**src/rtl/prb_req_queue_pkg.sv**
```systemverilog
// Shared coherent-manager types for the probe request queue: FSM states,
// probe entry layout and cache-line geometry.
package ox_coh_pkg;

  localparam int CACHE_LINE_LSB = 6;
  localparam int PRB_SRC_W      = 26;
  localparam int PRB_ADDR_W     = 64;

  typedef enum logic [1:0] {
    ST_IDLE   = 2'd0,
    ST_REQ    = 2'd1,
    ST_ACTIVE = 2'd2
  } prb_state_e;

  typedef struct packed {
    logic [3:0]            size;
    logic [PRB_SRC_W-1:0]  source;
    logic [PRB_ADDR_W-1:0] address;
  } prb_entry_t;

  // True when two addresses fall in the same 64-byte line.
  function automatic logic same_line(input logic [63:0] a, input logic [63:0] b);
    return a[63:CACHE_LINE_LSB] == b[63:CACHE_LINE_LSB];
  endfunction

endpackage

```
**src/rtl/prb_req_queue_if.sv**
```systemverilog
// Probe queue bus: RX decoder push side plus the coherent-manager probe handshake.
// dup_drop exists only when PRB_DUP_FILTER_EN is defined.
interface prb_req_queue_if #(
  parameter int DEPTH  = 4,
  parameter int SRC_W  = 26,
  parameter int ADDR_W = 64
);
  import ox_coh_pkg::*;

  localparam int CNT_W = $clog2(DEPTH) + 1;

  logic              rx_prb_valid;
  logic              rx_prb_ready;
  logic [3:0]        rx_prb_size;
  logic [SRC_W-1:0]  rx_prb_source;
  logic [ADDR_W-1:0] rx_prb_address;
  logic              probe_req;
  logic              probe_req_ack;
  logic              probe_req_done;
  logic [3:0]        b_size;
  logic [SRC_W-1:0]  b_source;
  logic [ADDR_W-1:0] b_address;
  logic [CNT_W-1:0]  q_count;
  logic              tmo_err;
`ifdef PRB_DUP_FILTER_EN
  logic              dup_drop;
`endif

  modport slave (
    input  rx_prb_valid, rx_prb_size, rx_prb_source, rx_prb_address,
    input  probe_req_ack, probe_req_done,
    output rx_prb_ready, probe_req, b_size, b_source, b_address, q_count,
`ifdef PRB_DUP_FILTER_EN
    output dup_drop,
`endif
    output tmo_err
  );

  modport master (
    output rx_prb_valid, rx_prb_size, rx_prb_source, rx_prb_address,
    output probe_req_ack, probe_req_done,
    input  rx_prb_ready, probe_req, b_size, b_source, b_address, q_count,
`ifdef PRB_DUP_FILTER_EN
    input  dup_drop,
`endif
    input  tmo_err
  );

endinterface

```
**src/rtl/prb_req_queue_fifo.sv**
```systemverilog
// DEPTH-entry synchronous FIFO with wrap-bit pointers and a registered count.
// With PRB_DUP_FILTER_EN the raw slots and their valid mask are exposed.
module prb_fifo
  import ox_coh_pkg::*;
#(
  parameter int DEPTH = 4,
  parameter int W     = 8
) (
  input  logic                     clk,
  input  logic                     reset_,
  input  logic                     push,
  input  logic [W-1:0]             wdata,
  input  logic                     pop,
`ifdef PRB_DUP_FILTER_EN
  output logic [DEPTH-1:0][W-1:0]  slots,
  output logic [DEPTH-1:0]         slot_vld,
`endif
  output logic [W-1:0]             head,
  output logic [$clog2(DEPTH):0]   count,
  output logic                     full,
  output logic                     empty
);

  localparam int PTR_W = $clog2(DEPTH);
  localparam int CNT_W = PTR_W + 1;

  logic [DEPTH-1:0][W-1:0] mem_r;
  logic [PTR_W:0]          wr_ptr_r;
  logic [PTR_W:0]          rd_ptr_r;
  logic [CNT_W-1:0]        count_r;
  logic                    do_push;
  logic                    do_pop;

  assign full    = (wr_ptr_r[PTR_W] != rd_ptr_r[PTR_W]) &&
                   (wr_ptr_r[PTR_W-1:0] == rd_ptr_r[PTR_W-1:0]);
  assign empty   = (wr_ptr_r == rd_ptr_r);
  assign do_push = push & ~full;
  assign do_pop  = pop & ~empty;
  assign head    = mem_r[rd_ptr_r[PTR_W-1:0]];
  assign count   = count_r;

  // pointer and occupancy update
  always_ff @(posedge clk) begin
    if (reset_) begin
      wr_ptr_r <= {CNT_W{1'b0}};
      rd_ptr_r <= {CNT_W{1'b0}};
      count_r  <= {CNT_W{1'b0}};
    end else begin
      if (do_push) wr_ptr_r <= wr_ptr_r + CNT_W'(1);
      if (do_pop)  rd_ptr_r <= rd_ptr_r + CNT_W'(1);
      count_r <= count_r + CNT_W'(do_push) - CNT_W'(do_pop);
    end
  end

  // storage is write-only-when-pushed; stale slots are masked by the pointers
  always_ff @(posedge clk) begin
    if (do_push) mem_r[wr_ptr_r[PTR_W-1:0]] <= wdata;
  end

`ifdef PRB_DUP_FILTER_EN
  assign slots = mem_r;

  // a slot is live when its distance from the read pointer is below the count
  always_comb begin
    for (int i = 0; i < DEPTH; i++) begin
      slot_vld[i] = (CNT_W'(PTR_W'(i) - rd_ptr_r[PTR_W-1:0]) < count_r);
    end
  end
`endif

endmodule

```
**src/rtl/prb_req_queue.sv**
```systemverilog
// Probe request queue: buffers channel-B Probes and presents them one at a time
// to the coherent manager with a watchdog. Optional feature macro: PRB_DUP_FILTER_EN.
module prb_req_queue
  import ox_coh_pkg::*;
#(
  parameter int DEPTH   = 4,
  parameter int SRC_W   = 26,
  parameter int ADDR_W  = 64,
  parameter int TMO_CYC = 1023
) (
  input  logic               clk,
  input  logic               reset_,
  prb_req_queue_if.slave     bus
);

  localparam int ENT_W = 4 + SRC_W + ADDR_W;
  localparam int CNT_W = $clog2(DEPTH) + 1;
  localparam int WD_W  = (TMO_CYC < 2) ? 1 : $clog2(TMO_CYC + 1);

  prb_state_e       state_r;
  prb_state_e       state_nxt;
  logic [WD_W-1:0]  wdog_r;
  logic [WD_W-1:0]  wdog_nxt;
  logic [WD_W-1:0]  wdog_inc;
  logic             req_r;
  logic             req_nxt;
  logic             tmo_r;
  logic             tmo_nxt;
  logic             ready_r;
  logic [ENT_W-1:0] b_r;
  logic             load_b;
  logic             push;
  logic             wr_en;
  logic             pop;
  logic             tmo_hit;
  logic [ENT_W-1:0] head;
  logic [ENT_W-1:0] wdata;
  logic [CNT_W-1:0] count;
  logic [CNT_W-1:0] count_nxt;
  logic             full;
  logic             empty;

  assign push  = bus.rx_prb_valid & ready_r & ~full;
  assign wdata = {bus.rx_prb_size, bus.rx_prb_source, bus.rx_prb_address};

`ifdef PRB_DUP_FILTER_EN
  logic [DEPTH-1:0][ENT_W-1:0] slots;
  logic [DEPTH-1:0]            slot_vld;
  logic                        dup_hit;
  logic                        dup_r;

  // line match against every live entry, including the in-flight head
  always_comb begin
    dup_hit = 1'b0;
    for (int i = 0; i < DEPTH; i++) begin
      dup_hit = dup_hit | (slot_vld[i] &
                same_line(64'(slots[i][ADDR_W-1:0]), 64'(bus.rx_prb_address)));
    end
  end

  assign wr_en        = push & ~dup_hit;
  assign bus.dup_drop = dup_r;
`else
  assign wr_en = push;
`endif

  prb_fifo #(.DEPTH(DEPTH), .W(ENT_W)) u_fifo (
    .clk      (clk),
    .reset_   (reset_),
    .push     (wr_en),
    .wdata    (wdata),
    .pop      (pop),
`ifdef PRB_DUP_FILTER_EN
    .slots    (slots),
    .slot_vld (slot_vld),
`endif
    .head     (head),
    .count    (count),
    .full     (full),
    .empty    (empty)
  );

  // expiry fires on the edge the counter would reach TMO_CYC
  assign tmo_hit   = (TMO_CYC != 0) && (state_r != ST_IDLE) &&
                     (wdog_r == WD_W'(TMO_CYC - 1));
  assign wdog_inc  = (wdog_r == {WD_W{1'b1}}) ? wdog_r : wdog_r + WD_W'(1);
  assign count_nxt = count + CNT_W'(wr_en) - CNT_W'(pop);

  // request FSM and watchdog next-state
  always_comb begin
    state_nxt = state_r;
    req_nxt   = req_r;
    wdog_nxt  = wdog_r;
    tmo_nxt   = 1'b0;
    pop       = 1'b0;
    load_b    = 1'b0;
    case (state_r)
      ST_IDLE: begin
        if (!empty) begin
          load_b    = 1'b1;
          req_nxt   = 1'b1;
          wdog_nxt  = WD_W'(0);
          state_nxt = ST_REQ;
        end else begin
          req_nxt   = 1'b0;
        end
      end
      ST_REQ: begin
        if (tmo_hit) begin
          tmo_nxt   = 1'b1;
          pop       = 1'b1;
          req_nxt   = 1'b0;
          state_nxt = ST_IDLE;
        end else if (bus.probe_req_ack && bus.probe_req_done) begin
          pop       = 1'b1;
          req_nxt   = 1'b0;
          state_nxt = ST_IDLE;
        end else if (bus.probe_req_ack) begin
          req_nxt   = 1'b0;
          wdog_nxt  = WD_W'(0);
          state_nxt = ST_ACTIVE;
        end else begin
          wdog_nxt  = wdog_inc;
        end
      end
      ST_ACTIVE: begin
        if (tmo_hit) begin
          tmo_nxt   = 1'b1;
          pop       = 1'b1;
          req_nxt   = 1'b0;
          state_nxt = ST_IDLE;
        end else if (bus.probe_req_done) begin
          pop       = 1'b1;
          req_nxt   = 1'b0;
          state_nxt = ST_IDLE;
        end else begin
          wdog_nxt  = wdog_inc;
        end
      end
      default: begin
        req_nxt   = 1'b0;
        wdog_nxt  = WD_W'(0);
        state_nxt = ST_IDLE;
      end
    endcase
  end

  // state, outputs and head snapshot
  always_ff @(posedge clk) begin
    if (reset_) begin
      state_r <= ST_IDLE;
      wdog_r  <= WD_W'(0);
      req_r   <= 1'b0;
      tmo_r   <= 1'b0;
      ready_r <= 1'b1;
      b_r     <= {ENT_W{1'b0}};
`ifdef PRB_DUP_FILTER_EN
      dup_r   <= 1'b0;
`endif
    end else begin
      state_r <= state_nxt;
      wdog_r  <= wdog_nxt;
      req_r   <= req_nxt;
      tmo_r   <= tmo_nxt;
      ready_r <= (count_nxt != CNT_W'(DEPTH));
      if (load_b) b_r <= head;
`ifdef PRB_DUP_FILTER_EN
      dup_r   <= push & dup_hit;
`endif
    end
  end

  assign bus.rx_prb_ready = ready_r;
  assign bus.probe_req    = req_r;
  assign bus.tmo_err      = tmo_r;
  assign bus.q_count      = count;
  assign bus.b_size       = b_r[ENT_W-1 -: 4];
  assign bus.b_source     = b_r[ADDR_W +: SRC_W];
  assign bus.b_address    = b_r[ADDR_W-1:0];

endmodule
```
**src/flat_wrapper.sv**
```systemverilog
// flat-port wrapper written by rule: the top's interface ports become plain ports
module prb_req_queue_flat import ox_coh_pkg::*;
#(
  parameter int DEPTH   = 4,
  parameter int SRC_W   = 26,
  parameter int ADDR_W  = 64,
  parameter int TMO_CYC = 1023
)
  (clk, reset_, bus_rx_prb_valid, bus_rx_prb_size, bus_rx_prb_source, bus_rx_prb_address, bus_probe_req_ack, bus_probe_req_done, bus_rx_prb_ready, bus_probe_req, bus_b_size, bus_b_source, bus_b_address, bus_q_count, bus_tmo_err);
  prb_req_queue_if #(.DEPTH(DEPTH), .SRC_W(SRC_W), .ADDR_W(ADDR_W)) bus_i ();
  input  logic clk;
  input  logic reset_;
  input wire logic [$bits(bus_i.rx_prb_valid)-1:0] bus_rx_prb_valid;
  input wire logic [$bits(bus_i.rx_prb_size)-1:0] bus_rx_prb_size;
  input wire logic [$bits(bus_i.rx_prb_source)-1:0] bus_rx_prb_source;
  input wire logic [$bits(bus_i.rx_prb_address)-1:0] bus_rx_prb_address;
  input wire logic [$bits(bus_i.probe_req_ack)-1:0] bus_probe_req_ack;
  input wire logic [$bits(bus_i.probe_req_done)-1:0] bus_probe_req_done;
  output wire logic [$bits(bus_i.rx_prb_ready)-1:0] bus_rx_prb_ready;
  output wire logic [$bits(bus_i.probe_req)-1:0] bus_probe_req;
  output wire logic [$bits(bus_i.b_size)-1:0] bus_b_size;
  output wire logic [$bits(bus_i.b_source)-1:0] bus_b_source;
  output wire logic [$bits(bus_i.b_address)-1:0] bus_b_address;
  output wire logic [$bits(bus_i.q_count)-1:0] bus_q_count;
  output wire logic [$bits(bus_i.tmo_err)-1:0] bus_tmo_err;
  assign bus_i.rx_prb_valid = bus_rx_prb_valid;
  assign bus_i.rx_prb_size = bus_rx_prb_size;
  assign bus_i.rx_prb_source = bus_rx_prb_source;
  assign bus_i.rx_prb_address = bus_rx_prb_address;
  assign bus_i.probe_req_ack = bus_probe_req_ack;
  assign bus_i.probe_req_done = bus_probe_req_done;
  assign bus_rx_prb_ready = bus_i.rx_prb_ready;
  assign bus_probe_req = bus_i.probe_req;
  assign bus_b_size = bus_i.b_size;
  assign bus_b_source = bus_i.b_source;
  assign bus_b_address = bus_i.b_address;
  assign bus_q_count = bus_i.q_count;
  assign bus_tmo_err = bus_i.tmo_err;
  prb_req_queue #(.DEPTH(DEPTH), .SRC_W(SRC_W), .ADDR_W(ADDR_W), .TMO_CYC(TMO_CYC)) u_core (.clk(clk), .reset_(reset_), .bus(bus_i));
endmodule
```
**config.mk**
```make
export PLATFORM = ihp-sg13g2
export DESIGN_NAME = prb_req_queue_flat
export DESIGN_NICKNAME = d
export VERILOG_FILES = /design/src/rtl/prb_req_queue_pkg.sv /design/src/rtl/prb_req_queue_if.sv /design/src/rtl/prb_req_queue_fifo.sv /design/src/rtl/prb_req_queue.sv /design/src/flat_wrapper.sv
export SDC_FILE = /design/constraint.sdc
export NUM_CORES = 1
export LEC_CHECK = 0
export BUFFER_PORTS_ARGS = -buffer_cell sg13g2_buf_2
export CORE_UTILIZATION = 41
export CTS_CLUSTER_DIAMETER = 50
export DETAILED_ROUTE_END_ITERATION = 10
export PLACE_DENSITY = 0.6
export SLEW_MARGIN = 20
export SYNTH_ARGS = -nofsm -noshare
export SYNTH_HDL_FRONTEND = slang
export SYNTH_HIERARCHICAL = 1
export SYNTH_SLANG_ARGS = --single-unit
```
**constraint.sdc**
```tcl
create_clock -name clk -period 2.05 [get_ports clk]
set_input_delay 0.205 -clock clk [delete_from_list [all_inputs] [get_ports clk]]
set_output_delay 0.205 -clock clk [all_outputs]
set_load 0.01 [all_outputs]
```
**ihp-sg13g2_excerpts/config.mk**
```make
# Some lines of ihp-sg13g2/config.mk
# The design's config.mk overrides what is set with ?=.
export DONT_USE_CELLS += \
sg13g2_lgcp_1 \
sg13g2_sighold \
sg13g2_slgcp_1 \
sg13g2_dfrbp_2
export IO_PLACER_V ?= Metal2
export IO_PLACER_H ?= Metal3
export MIN_ROUTING_LAYER    ?= Metal2
export MAX_ROUTING_LAYER    ?= Metal5
```
**ihp-sg13g2_excerpts/tech.lef**
```lef
# Some lines of ihp-sg13g2/lef/sg13g2_tech.lef
LAYER Metal2
  TYPE ROUTING ;
  DIRECTION VERTICAL ;
  PITCH 0.48 ;
  WIDTH 0.20 ;
END Metal2
LAYER Metal3
  TYPE ROUTING ;
  DIRECTION HORIZONTAL ;
  PITCH 0.42 ;
  WIDTH 0.20 ;
END Metal3
LAYER Metal4
  TYPE ROUTING ;
  DIRECTION VERTICAL ;
  PITCH 0.48 ;
  WIDTH 0.20 ;
END Metal4
LAYER Metal5
  TYPE ROUTING ;
  DIRECTION HORIZONTAL ;
  PITCH 0.42 ;
  WIDTH 0.20 ;
END Metal5
# Some lines of ihp-sg13g2/lef/sg13g2_stdcell.lef
SITE CoreSite
  CLASS CORE ;
  SIZE 0.48 BY 3.78 ;
END CoreSite
```
**ihp-sg13g2_excerpts/setRC.tcl**
```tcl
# Some lines of ihp-sg13g2/setRC.tcl
# Resistance in kohm and capacitance in pF, per um of wire. Final timing uses extracted values instead.
set_layer_rc -layer Metal2 -resistance 2.53519E-03 -capacitance 1.69121E-04
set_layer_rc -layer Metal3 -resistance 1.54329E-03 -capacitance 1.82832E-04
set_layer_rc -layer Metal4 -resistance 6.31424E-04 -capacitance 1.66454E-04
set_layer_rc -layer Metal5 -resistance 6.84051E-04 -capacitance 8.57431E-05
set_wire_rc -signal -resistance 2.07259E-03 -capacitance 1.73072E-04
set_wire_rc -clock -resistance 2.48603E-03 -capacitance 1.44812E-04
```
**ihp-sg13g2_excerpts/cells.lib**
```liberty
/* An excerpt, not the whole library; the values are those that the flow read. It holds, for a
   selection of cell families, the type with the most instances after synthesis of run 1. It also
   covers part of the worst setup path after synthesis of run 1. Delay tables are given for some
   arcs of that path. Further tables are examples, with their first few index points only.
   Everything else is left out. */
/* ihp-sg13g2/lib/sg13g2_stdcell_typ_1p20V_25C.lib */
library (sg13g2_stdcell_typ_1p20V_25C) {
  delay_model : table_lookup;
  capacitive_load_unit (1,pf);
  leakage_power_unit : "1pW";
  time_unit : "1ns";
  voltage_unit : "1V";
  input_threshold_pct_fall : 50;
  input_threshold_pct_rise : 50;
  nom_temperature : 25;
  nom_voltage : 1.2;
  output_threshold_pct_fall : 50;
  output_threshold_pct_rise : 50;
  slew_lower_threshold_pct_fall : 20;
  slew_lower_threshold_pct_rise : 20;
  slew_upper_threshold_pct_fall : 80;
  slew_upper_threshold_pct_rise : 80;
  operating_conditions (sg13g2_stdcell_typ_1p20V_25C) {
    process : 1;
    temperature : 25;
    voltage : 1.2;
  }
  lu_table_template (TIMING_DELAY_7x7ds1) {
    variable_1 : input_net_transition;
    variable_2 : total_output_net_capacitance;
  }
  power_lut_template (passive_POWER_7x1ds1) {
    variable_1 : input_transition_time;
  }
  cell (sg13g2_buf_4) {
    area : 14.5152;
    pin (X) {
      direction : "output";
      function : "A";
      timing () {
        related_pin : "A";
        timing_sense : positive_unate;
        timing_type : combinational;
        cell_rise (TIMING_DELAY_7x7ds1) {
          index_1 ("0.0186, 0.0966, 0.174, 0.3294, 0.6408, 1.263, 2.5074");
          index_2 ("0.001, 0.0936, 0.156, 0.2592, 0.432, 0.72, 1.2");
          values ( \
            "0.0708627, 0.146472, 0.190494, 0.262318, 0.382614, 0.582578, 0.915767", \
            "0.112562, 0.189354, 0.233147, 0.305124, 0.425221, 0.625319, 0.958699", \
            "0.142069, 0.221334, 0.264958, 0.336668, 0.456993, 0.657009, 0.989728", \
            "0.186016, 0.270647, 0.313167, 0.384914, 0.504516, 0.704125, 1.03711", \
            "0.250398, 0.343617, 0.387176, 0.458528, 0.576566, 0.774763, 1.10751", \
            "0.343592, 0.452729, 0.497676, 0.567669, 0.685707, 0.882699, 1.21466", \
            "0.476174, 0.609273, 0.659483, 0.731131, 0.84833, 1.04444, 1.3752" \
          );
        }
      }
    }
    pin (A) {
      direction : "input";
      capacitance : 0.00370215;
    }
  }
  cell (sg13g2_dfrbpq_1) {
    area : 48.9888;
    cell_leakage_power : 510.516;
    pin (Q) {
      direction : "output";
      function : "IQ";
    }
    pin (CLK) {
      direction : "input";
      capacitance : 0.00276968;
      internal_power () {
        rise_power (passive_POWER_7x1ds1) {
          index_1 ("0.0186, 0.0966, 0.174");
          values ( \
            "0.0110468, 0.0106605, 0.0106869" \
          );
        }
      }
    }
    pin (D) {
      direction : "input";
      capacitance : 0.00141962;
    }
    pin (RESET_B) {
      direction : "input";
      capacitance : 0.00508666;
    }
    ff (IQ,IQN) {
      clear : "RESET_B'";
      clocked_on : "CLK";
      next_state : "D";
    }
  }
  cell (sg13g2_mux2_1) {
    area : 18.144;
    cell_leakage_power : 246.339;
    pin (X) {
      direction : "output";
      function : "(!S*A0)+(S*A1)";
    }
    pin (A0) {
      direction : "input";
      capacitance : 0.00278055;
    }
    pin (A1) {
      direction : "input";
      capacitance : 0.00288461;
    }
    pin (S) {
      direction : "input";
      capacitance : 0.00505031;
    }
  }
  cell (sg13g2_nand2_1) {
    area : 7.2576;
    cell_leakage_power : 81.2456;
    pin (Y) {
      direction : "output";
      function : "!(A*B)";
    }
    pin (A) {
      direction : "input";
      capacitance : 0.00288593;
    }
    pin (B) {
      direction : "input";
      capacitance : 0.00297812;
    }
  }
  cell (sg13g2_nand2b_1) {
    area : 9.072;
    pin (Y) {
      direction : "output";
      function : "!(!A_N*B)";
      timing () {
        related_pin : "B";
        timing_sense : negative_unate;
        timing_type : combinational;
        cell_fall (TIMING_DELAY_7x7ds1) {
          index_1 ("0.0186, 0.0966, 0.174, 0.3294, 0.6408, 1.263, 2.5074");
          index_2 ("0.001, 0.0234, 0.039, 0.0648, 0.108, 0.18, 0.3");
          values ( \
            "0.0378554, 0.132506, 0.196462, 0.302053, 0.478916, 0.773413, 1.26427", \
            "0.0611691, 0.167966, 0.232847, 0.338875, 0.515902, 0.81089, 1.30158", \
            "0.0754259, 0.198831, 0.266945, 0.37446, 0.551809, 0.846785, 1.33795", \
            "0.0940075, 0.24977, 0.326231, 0.441276, 0.622631, 0.918241, 1.40941", \
            "0.118875, 0.329258, 0.423382, 0.556032, 0.754215, 1.0608, 1.55492", \
            "0.15409, 0.447406, 0.570418, 0.737968, 0.97323, 1.31611, 1.83709", \
            "0.205912, 0.609021, 0.783527, 1.00924, 1.31097, 1.72908, 2.32408" \
          );
        }
      }
    }
    pin (A_N) {
      direction : "input";
      capacitance : 0.00224218;
    }
    pin (B) {
      direction : "input";
      capacitance : 0.00302537;
    }
  }
  cell (sg13g2_nor3_2) {
    area : 16.3296;
    pin (Y) {
      direction : "output";
      function : "!(A+B+C)";
      timing () {
        related_pin : "B";
        timing_sense : negative_unate;
        timing_type : combinational;
        cell_rise (TIMING_DELAY_7x7ds1) {
          index_1 ("0.0186, 0.0966, 0.174, 0.3294, 0.6408, 1.263, 2.5074");
          index_2 ("0.001, 0.0468, 0.078, 0.1296, 0.216, 0.36, 0.6");
          values ( \
            "0.0646975, 0.269395, 0.406645, 0.633352, 1.01275, 1.64505, 2.69874", \
            "0.0892436, 0.298488, 0.43628, 0.663492, 1.04352, 1.67575, 2.72967", \
            "0.103805, 0.324675, 0.46273, 0.689967, 1.07028, 1.70316, 2.75697", \
            "0.121817, 0.374676, 0.516109, 0.744561, 1.12484, 1.75806, 2.81241", \
            "0.144463, 0.459076, 0.61494, 0.853322, 1.23753, 1.87139, 2.92623", \
            "0.178861, 0.584793, 0.771326, 1.04058, 1.44919, 2.09473, 3.1501", \
            "0.233236, 0.762208, 1.00207, 1.33103, 1.8054, 2.50736, 3.5984" \
          );
        }
      }
    }
    pin (A) {
      direction : "input";
      capacitance : 0.00575969;
    }
    pin (B) {
      direction : "input";
      capacitance : 0.0057518;
    }
    pin (C) {
      direction : "input";
      capacitance : 0.00557185;
    }
  }
}
```
=== Yosys cells after proc, flatten, opt, wreduce, memory -nomap -nowiden ===
Index checks and enable logic that the tools add are counted.

* $add $sub $neg: 7
* Order comparisons: 3
* Eq/ne operators: 15
* Multiplexer cells: 34
* Bitwise operators: 7
* Reduce and logical (&&, ||, !) cells: 11

{| class="wikitable"
|+ Operators with widths
! kind !! number
|-
| $bwmux 376 || 1
|-
| $bmux 94 s2 || 1
|-
| $demux 94 s2 || 1
|-
| $mux 94 || 2
|-
| $mux 10 || 7
|-
| $pmux 10 s3 || 1
|-
| $eq 10x10->1 const B || 2
|-
| $mux 1 || 12
|-
| $mux 2 || 6
|-
| $add 10x1->10 const B || 1
|-
| $ne 2x2->1 const B || 5
|-
| $add 3x1->3 || 2
|-
| $add 3x1->3 const B || 2
|-
| $lt 2x3->1 const B || 2
|-
| $pmux 2 s3 || 1
|-
| $sub 3x1->3 || 2
|-
| $reduce_and 5->1 || 1
|-
| $and 1x1->1 || 4
|-
| $logic_and 1x1->1 || 4
|-
| $ne 4x2->1 const B || 1
|-
| $reduce_or 2->1 || 2
|-
| $eq 3x3->1 || 1
|-
| $ne 3x2->1 const B || 1
|-
| $ne 3x3->1 const B || 1
|-
| 12 further kinds || 14
|}

* Bits in registers: 494
* Bits of input ports: 99
* Output and inout port bits: 100

=== Depth between registers and ports, before layout ===
Gate-level depths: netlist of run 1.

* Depth in word-level cells: 7
* Mapped depth: 15
* Mapped depth without buffers: 10

=== Hierarchy ===
The synthesis of run 1 kept the hierarchy.

{| class="wikitable"
|+ By module, submodules not included
! module !! instances !! cells an instance !! area an instance (um^2) !! seq. area each (um^2)
|-
| prb_fifo || 1 || 984 || 31129.6 || 18860.7
|-
| prb_req_queue || 1 || 522 || 8736.3 || 5339.8
|}

=== Worst setup path before layout of run 1 ===
OpenSTA, ideal clock, no wires.

* Path type: reg2reg
* Start: register u_core.u_fifo.rd_ptr_r[0]
* End: register u_core/u_fifo/mem_r[10] (netlist bit)
* Arrival time: 1438 ps
* Data required time: 1932 ps
* Slack: 494 ps
* Cell stages (with the launch flop): 16
* Path buffers: 6
* Period minus slack after synthesis: 1556 ps
* Path through: dfrbpq_1 buf_4 xnor2_1 nand3b_1 buf_4 inv_4 or2_1 inv_1 buf_1 inv_1 nor3_2 nand2b_1 buf_4 buf_16 buf_8 mux2_1

* Cells in the longest elaborated chain, start to end: 5

{| class="wikitable"
|+ Ends and longest elaborated chain
! element !! line !! source
|-
| start: declaration || prb_req_queue_fifo.sv:29 || <nowiki>logic [PTR_W:0] rd_ptr_r;</nowiki>
|-
| start signal: assignment || prb_req_queue_fifo.sv:46 || <nowiki>rd_ptr_r <= {CNT_W{1'b0}};</nowiki>
|-
| start signal: assignment || prb_req_queue_fifo.sv:50 || <nowiki>if (do_pop) rd_ptr_r <= rd_ptr_r + CNT_W'(1);</nowiki>
|-
| $eq 2x2->1 || prb_req_queue_fifo.sv:35 || <nowiki>(wr_ptr_r[PTR_W-1:0] == rd_ptr_r[PTR_W-1:0]);</nowiki>
|-
| $logic_and 1x1->1 || prb_req_queue_fifo.sv:34 || <nowiki>assign full = (wr_ptr_r[PTR_W] != rd_ptr_r[PTR_W]) &&</nowiki>
|-
| named net u_core.full || prb_req_queue.sv:40 || <nowiki>logic full;</nowiki>
|-
| $not 1->1 || prb_req_queue.sv:43 || <nowiki>assign push = bus.rx_prb_valid & ready_r & ~full;</nowiki>
|-
| $and 1x1->1 || prb_req_queue.sv:43 ||
|-
| named net u_core.push || prb_req_queue.sv:32 || <nowiki>logic push;</nowiki>
|-
| $and 1x1->1 || prb_req_queue_fifo.sv:37 || <nowiki>assign do_push = push & ~full;</nowiki>
|-
| end signal: indexed assignment || prb_req_queue_fifo.sv:57 || <nowiki>if (do_push) mem_r[wr_ptr_r[PTR_W-1:0]] <= wdata;</nowiki>
|-
| end: declaration || prb_req_queue_fifo.sv:27 || <nowiki>logic [DEPTH-1:0][W-1:0] mem_r;</nowiki>
|}

The timed path passes the listed nets, and every way through them passes these cells.
A chain may end at the register's enable or synchronous reset.

=== Worst setup path in the final report of run 1 ===
* Start: register u_core.u_fifo.wr_ptr_r[0]
* End: register u_core/u_fifo/mem_r[101] (netlist bit)

* Cells in the longest elaborated chain, start to end: 5
* Elaborated cells between the ends (all ways): 11

{| class="wikitable"
|+ Ends and longest elaborated chain
! element !! line !! source
|-
| start: declaration || prb_req_queue_fifo.sv:28 || <nowiki>logic [PTR_W:0] wr_ptr_r;</nowiki>
|-
| start signal: assignment || prb_req_queue_fifo.sv:45 || <nowiki>wr_ptr_r <= {CNT_W{1'b0}};</nowiki>
|-
| start signal: assignment || prb_req_queue_fifo.sv:49 || <nowiki>if (do_push) wr_ptr_r <= wr_ptr_r + CNT_W'(1);</nowiki>
|-
| $lt 2x3->1 (not written as such) (tied with other cells) || prb_req_queue_fifo.sv:57 ||
|-
| $logic_and 1x1->1 (on tied branches) || prb_req_queue_fifo.sv:57, prb_req_queue_fifo.sv:34 ||
|-
| $mux 94 (not written as such) or $not 1->1 (tied branches) || prb_req_queue_fifo.sv:57, prb_req_queue_fifo.sv:37, prb_req_queue.sv:43 ||
|-
| $demux 94 s2 or $and 1x1->1 (tied branches) || prb_req_queue_fifo.sv:57, prb_req_queue.sv:43 ||
|-
| $bwmux 376 or $and 1x1->1 (tied branches) || prb_req_queue_fifo.sv:57, prb_req_queue_fifo.sv:37 ||
|}

Several ways; a longest one is shown, not always the timed one.

=== Use of the excerpt's cells after synthesis of run 1 ===
{| class="wikitable"
|+ Instances and area
! library cell !! number !! total area (um^2)
|-
| dfrbpq_1 || 494 || 24200.5
|-
| mux2_1 || 378 || 6858.4
|-
| nand2_1 || 199 || 1444.3
|-
| buf_4 || 18 || 261.3
|-
| nand2b_1 || 7 || 63.5
|-
| nor3_2 || 2 || 32.7
|-
| types not in the excerpt (30) || 408 || 7005.3
|-
| total || 1506 || 39865.9
|}

=== Worst setup path after synthesis of run 1, arc by arc ===
OpenSTA, ideal clock, no wires.

* Path type: reg2reg
* Launch clock arrival: 0.0000 ns

{| class="wikitable"
|+ Arc by arc
! library cell !! arc !! edges !! input transition (ns) !! output load (pF) !! cell delay (ns)
|-
| dfrbpq_1 || CLK to Q || rise to fall || 0.0000 || 0.0036 || 0.1515
|-
| buf_4 || A to X || fall to fall || 0.0218 || 0.0272 || 0.0822
|-
| xnor2_1 || A to Y || fall to fall || 0.0356 || 0.0057 || 0.0994
|-
| nand3b_1 || C to Y || fall to rise || 0.0559 || 0.0039 || 0.0552
|-
| buf_4 || A to X || rise to rise || 0.0437 || 0.0239 || 0.1031
|-
| inv_4 || A to Y || rise to fall || 0.0418 || 0.0110 || 0.0279
|-
| or2_1 || A to X || fall to fall || 0.0187 || 0.0086 || 0.1147
|-
| inv_1 || A to Y || fall to rise || 0.0442 || 0.0086 || 0.0511
|-
| buf_1 || A to X || rise to rise || 0.0470 || 0.0201 || 0.1179
|-
| inv_1 || A to Y || rise to fall || 0.0907 || 0.0090 || 0.0655
|-
| nor3_2 || B to Y || fall to rise || 0.0469 || 0.0092 || 0.1107
|-
| nand2b_1 || B to Y || rise to fall || 0.0959 || 0.0036 || 0.0731
|-
| buf_4 || A to X || fall to fall || 0.0431 || 0.0274 || 0.0926
|-
| buf_16 || A to X || fall to fall || 0.0363 || 0.0706 || 0.0840
|-
| buf_8 || A to X || fall to fall || 0.0296 || 0.0500 || 0.0856
|-
| mux2_1 || S to X || fall to rise || 0.0344 || 0.0014 || 0.1236
|}

* Arrival time: 1.4381 ns
* Data required time: 1.9322 ns
* Slack: 0.4941 ns

==> out/metrics.cfg, run 1 <==
[synthesis]
synth_seq_cells=494
dominantRegCellSynth=dfrbpq_1
netlist_instances=1506
synth_area_sq_um=39900
avgSynthCellArea_sq_um=26.5
synth-seq-area-share_pct=60.7
yosysUniqueCellTypes=36
ys_warn_count=5

[sta]
fmax_mhz=532
hold_ws_ns=0.0970
slew_headroom_pct=78.8
setup_viol=0
drv_fanout=1
rsz0062_at_grt=false
finalHoldViolations=0
period_share_pct=91.6
clock-skew-final_ns=0.0479
fin_ws_ns=0.172
tightest_slew_ns=0.532
finalMaxSlewViolations=0
setup_tns_ns=0
period_minus_slack_ns=1.88

[routing]
drtIter0Drc=499
drt_pre_antenna_iters=5
wl_per_cell_microns=29.5
routed_via_density=5.41
wl_microns=74200
antenna_left=0
via_count=13600
remaining_drc_errors=0

[critical_path]
reg2reg_to=u_core/u_fifo/mem_r[101]
cp-start-kind=register
crit_top_cell=buf_1
worstSetupPathType=register to register
required_ns=2.28
critPathMaxFanout=8
endpoint_kind=register
reg2reg_depth=12
critical-path-slowest-cell=dfrbpq_1
r2r_start=u_core/u_fifo/wr_ptr_r[0]
max_stage_delay_ns=0.25
r2r_slack_ns=0.17
arrival_ns=2.11
worstPathCellList=xnor2_1 > nand3b_1 > buf_1 > buf_1 > buf_1 > buf_1 > buf_1 > nand3_1 > or2_1 > buf_4 > buf_1 > mux2_1

[cts]
numCtsBuffers=102
cts_tree=done
cts_buffer_depth=3
clock_sinks=494
root_buffer=buf_16
clock_latency_ns=0.36
cts_max_level=4
path_clk_slew_ns=0.02

[global_routing]
overflow=0
grt_max_degree=17
grt_pass1_wl_microns=112000
antenna_found_initial=2
grt_pass1_vias=15000
grt_util_all_layers_pct=8.03

[final_layout]
area_delta_synth_final_pct=32.3
final_common_cell=tiehi
nets=2541
n_fill_cell=4879
drive_gt1_share_pct=17.8
layout_common_cells=tiehi, dfrbpq_1, mux2_1, buf_2, nand2_1
final_core_util_pct=54.6

[status]
violations=max-fanout violations
status=finished, violations left

[power_and_ir_drop]
finalPower_uw=32600
p_leak_uw=3.18
ir_drop_v=0.0272
power_density_nw_per_um2=618

[min_path]
hold_start=bus_rx_prb_source[18]
holdPathStages=2
worstHoldPathType=primary input to register
whs_endpoint=u_core/u_fifo/mem_r[364]

[floorplan]
die_y_microns=347
coreArea_sq_um=96600
initial_utilization_pct=41.3
pin_count=199
die-area_sq_um=120000
n_tap_cell=0
row_count=82
chipWidth_microns=347

[placement]
pre_cts_slack_ns=0.167
place.detailed.hpwl_microns=55600
io_buffers=198
routabilityCongestion=0.507

[flow_run]
maxCapViolations=0

[synthesized netlist by cell type (7+ instances only)]
cell type	count	area share, %
a21oi_1	105	2.4
a221oi_1	9	0.33
buf_1	54	0.98
buf_16	9	1.0
buf_2	10	0.23
buf_4	18	0.66
buf_8	18	1.1
dfrbpq_1	494	61
inv_1	15	0.20
mux2_1	378	17
mux4_1	94	9.0
nand2_1	199	3.6
nand2b_1	7	0.16
nand3_1	9	0.20
nor2_1	17	0.31
nor2b_1	7	0.16
o21ai_1	13	0.30
[report_power, final]
part | switching, uW | total (uW) | internal (uW)
clock network | 3690 | 13100 | 9380
registers | 765 | 16700 | 16000
logic | 1070 | 2820 | 1750
total | 5520 | 32600 | 27100
[critical path, delay by kind of cell, from the launching register on]
kind | cells | cell delay [ns]
xor gates and xnor gates | 1 | 0.13
DFF | 1 | 0.25
buffers and inverters | 7 | 0.75
muxes | 1 | 0.21
and+or+nand+nor | 3 | 0.40
[flip-flops by register name (all words and copies together), names as in the netlist]
signal,cells
u_core/bus.tmo_err,1
u_core/b_r,94
u_core/state_r,2
u_core/wdog_r,10
u_core/u_fifo/mem_r,376
u_core/bus.rx_prb_ready,1
u_core/bus.probe_req,1
u_core/u_fifo/wr_ptr_r,3
u_core/u_fifo/count,3
u_core/u_fifo/rd_ptr_r,3
[cells by family after synthesis]
logic type | Yosys count | synth area share, %
other | 2 | 0.0364
buffers and inverters | 125 | 4.19
and+or+nand+nor | 270 | 5.32
AOI/OAI and AO/OA | 133 | 3.20
xor gates and xnor gates | 10 | 0.364
DFF | 494 | 60.7
muxes | 472 | 26.2
[through the flow]
step                cells  area (sq um)
finish               2514         52800
global route         2513         52700
CTS                  2448         51600
detailed placement   2266         45300
global placement     2266         45300
floorplan            1998         43400
[repair_timing]
| item | CTS | global route |
|---|---|---|
| endpoints found under the setup margin | 0 | 167 |
| endpoints found under the hold margin | 12 | 221 |
| setup buffers | 0 | 4 |
| resized for setup | 0 | 32 |
| hold buffers | 7 | 61 |
[layout make-up]
type                       instances  area (sq um)  area share [%]
antenna                            1          5.44          0.0103
clock buffer                     141          5980            11.3
clock inverter                    34           258           0.488
inverter                          16          92.5           0.175
multi-input combinational        885         14000            26.5
sequential                       494         24200            45.9
tie                              494          3590            6.80
timing repair buffer             449          4640            8.79
[how the worst max path moves through the flow]
stage                               from                       end
6_report       u_core/u_fifo/wr_ptr_r[0]  u_core/u_fifo/mem_r[101]
5_1_grt        u_core/u_fifo/wr_ptr_r[0]  u_core/u_fifo/mem_r[138]
4_1_cts        u_core/u_fifo/wr_ptr_r[1]            u_core/b_r[78]
3_5_place_dp   u_core/u_fifo/wr_ptr_r[1]            u_core/b_r[78]
3_3_place_gp   u_core/u_fifo/wr_ptr_r[0]  u_core/u_fifo/mem_r[168]
2_1_floorplan  u_core/u_fifo/rd_ptr_r[0]   u_core/u_fifo/mem_r[10]
[metal layers]
metal | track usage [%] | wire (microns) | part of all wire, % | up-vias
Metal1 | - | - | - | 7381
Metal2 | 19.3 | 40100 | 54 | 6131
Metal3 | 13.3 | 33100 | 45 | 95
Metal4 | 0.0525 | 926 | 1.2 | 2
Metal5 | 0 | 21 | 0.028 | -
Power figures use the tool's default switching activity.
==> inputs of run 2 (changes only) <==
- CORE_ASPECT_RATIO: not set -> 0.5
==> out/metrics.cfg, run 2 (synthesized netlist as in run 1, its figures left out) <==
[final_layout]
final_area_sq_um=48900
antenna_cells=0
area_delta_synth_final_pct=22.7
layout_common_cells=dfrbpq_1, tiehi, mux2_1, buf_2, nand2_1
nets=2446
largest_reg_flops=376
drive_gt1_share_pct=14.3

[floorplan]
die_y_microns=255
n_tap_cell=0
chipWidth_microns=476
die-area_sq_um=122000
coreArea_sq_um=94900
initial_utilization_pct=42.0
row_count=57
pin_count=199

[cts]
clock_latency_ns=0.32
cts_max_level=4
clock_sinks=494
path_clk_slew_ns=0.02
root_buffer=buf_16
numCtsBuffers=80
cts_tree=done
cts_buffer_depth=3

[flow_run]
maxCapViolations=0

[status]
status=finished, violations left
violations=max-fanout violations

[routing]
routed_via_density=5.45
wl_microns=68100
wl_metal4_microns=184
metal2_length_microns=37100
wl_metal3_microns=30800
antenna_left=0
via_count=12800
wl_per_cell_microns=29.0
highest_layer=Metal4
remaining_drc_errors=0
drt_pre_antenna_iters=4
drtIter0Drc=374

[sta]
setup_tns_ns=0
finalHoldViolations=0
slew_headroom_pct=81.4
period_share_pct=90.4
setup_viol=0
tightest_slew_ns=0.466
period_minus_slack_ns=1.85
drv_fanout=1
finalMaxSlewViolations=0
fmax_mhz=540
clock-skew-final_ns=0.00507
rsz0062_at_grt=false

[placement]
routabilityCongestion=0.471
io_buffers=198
placed_cell_area_sq_um=45200
place.detailed.hpwl_microns=51300

[power_and_ir_drop]
ir_drop_v=0.0133
p_leak_uw=3.21
power_density_nw_per_um2=574

[critical_path]
reg2reg_to=u_core/u_fifo/mem_r[53]
reg2reg_depth=13
cp-start-kind=register
r2r_slack_ns=0.20
r2r_start=u_core/u_fifo/wr_ptr_r[1]
critPathMaxFanout=8
max_stage_delay_ns=0.22
arrival_ns=2.05
critical-path-slowest-cell=dfrbpq_1
worstPathCellList=xnor2_1 > nand3b_1 > buf_4 > inv_4 > or2_1 > inv_1 > inv_1 > nor3_2 > nand2b_1 > buf_8 > buf_8 > buf_2 > mux2_1
required_ns=2.25
worstSetupPathType=register to register
endpoint_kind=register

[min_path]
holdPathStages=2
worstHoldPathType=primary input to register
hold_start=bus_rx_prb_source[1]
whs_endpoint=u_core/u_fifo/mem_r[65]

[global_routing]
grt_max_degree=17
grt_pass1_wl_microns=104000
overflow=0
grt_util_all_layers_pct=7.26
antenna_found_initial=0
grt_pass1_vias=14500

run 2: cell count changes in the layout (fill, tap and decap cells not counted), sizes merged:
cell | before | now
inv | 50 | 20
dlygate4sd3 | 68 | 1
buf | 522 | 457
antennanp | 1 | 0
run 2: metal layers:
metal,up-vias,GRT usage [%]
Metal1,7097,-
Metal2,5677,17.3
Metal3,28,12.2
Metal4,0,0
Metal5,-,0
run 2: area by class of cell:
cell class,count,area (sq um)
tie,494,3590
sequential,494,24200
multi-input combinational,885,14000
fill,5008,46000
clock inverter,4,27.2
inverter,16,92.5
clock buffer,82,3700
timing repair buffer,376,3340
run 2: metrics by stage:
stage | power [uW] | cells | setup slack, ns | hold WS, ns | util, %
floorplan | 18600 | 1998 | 0.494 | 0.266 | -
global placement | 19400 | 2263 | 0.189 | 0.284 | 47.6
detailed placement | 19500 | 2263 | 0.146 | 0.290 | 47.6
CTS | 28200 | 2350 | 0.138 | 0.0234 | 51.5
global route | 29000 | 2351 | 0.0330 | 0.0273 | 51.5
finish | 28100 | 2351 | 0.197 | 0.101 | 51.5
run 2: how the worst max path moves through the flow:
stage                                    startpoint  slack, ns                        to
final                     u_core/u_fifo/wr_ptr_r[1]       0.20   u_core/u_fifo/mem_r[53]
after global routing      u_core/u_fifo/wr_ptr_r[1]       0.03  u_core/u_fifo/mem_r[115]
after CTS                 u_core/u_fifo/wr_ptr_r[1]       0.14  u_core/u_fifo/mem_r[160]
after detailed placement  u_core/u_fifo/wr_ptr_r[1]       0.15  u_core/u_fifo/mem_r[166]
after global placement    u_core/u_fifo/wr_ptr_r[1]       0.19  u_core/u_fifo/mem_r[163]
after floorplan           u_core/u_fifo/rd_ptr_r[0]       0.49   u_core/u_fifo/mem_r[10]
run 2: repair_timing:
action / CTS / global route
setup buffers: 0 / 1
endpoints found under the setup margin: 0 / 24
hold buffers: 1 / 0
hold endpoints to repair: 1 / 0
gates resized for setup: 0 / 3
run 2: worst max-delay path: cells and delay by family, from the launching register on:
family | cells | cell delay, ns
multiplexers | 1 | 0.16
flip-flops | 1 | 0.22
buffers and inverters | 7 | 0.71
AND/OR/NAND/NOR | 4 | 0.50
XOR/XNOR | 1 | 0.13
run 2: report_power, final:
| part | switching (uW) | internal (uW) |
|---|---|---|
| Sequential | 727 | 16000 |
| Combinational | 1000 | 1650 |
| Clock | 2940 | 5780 |
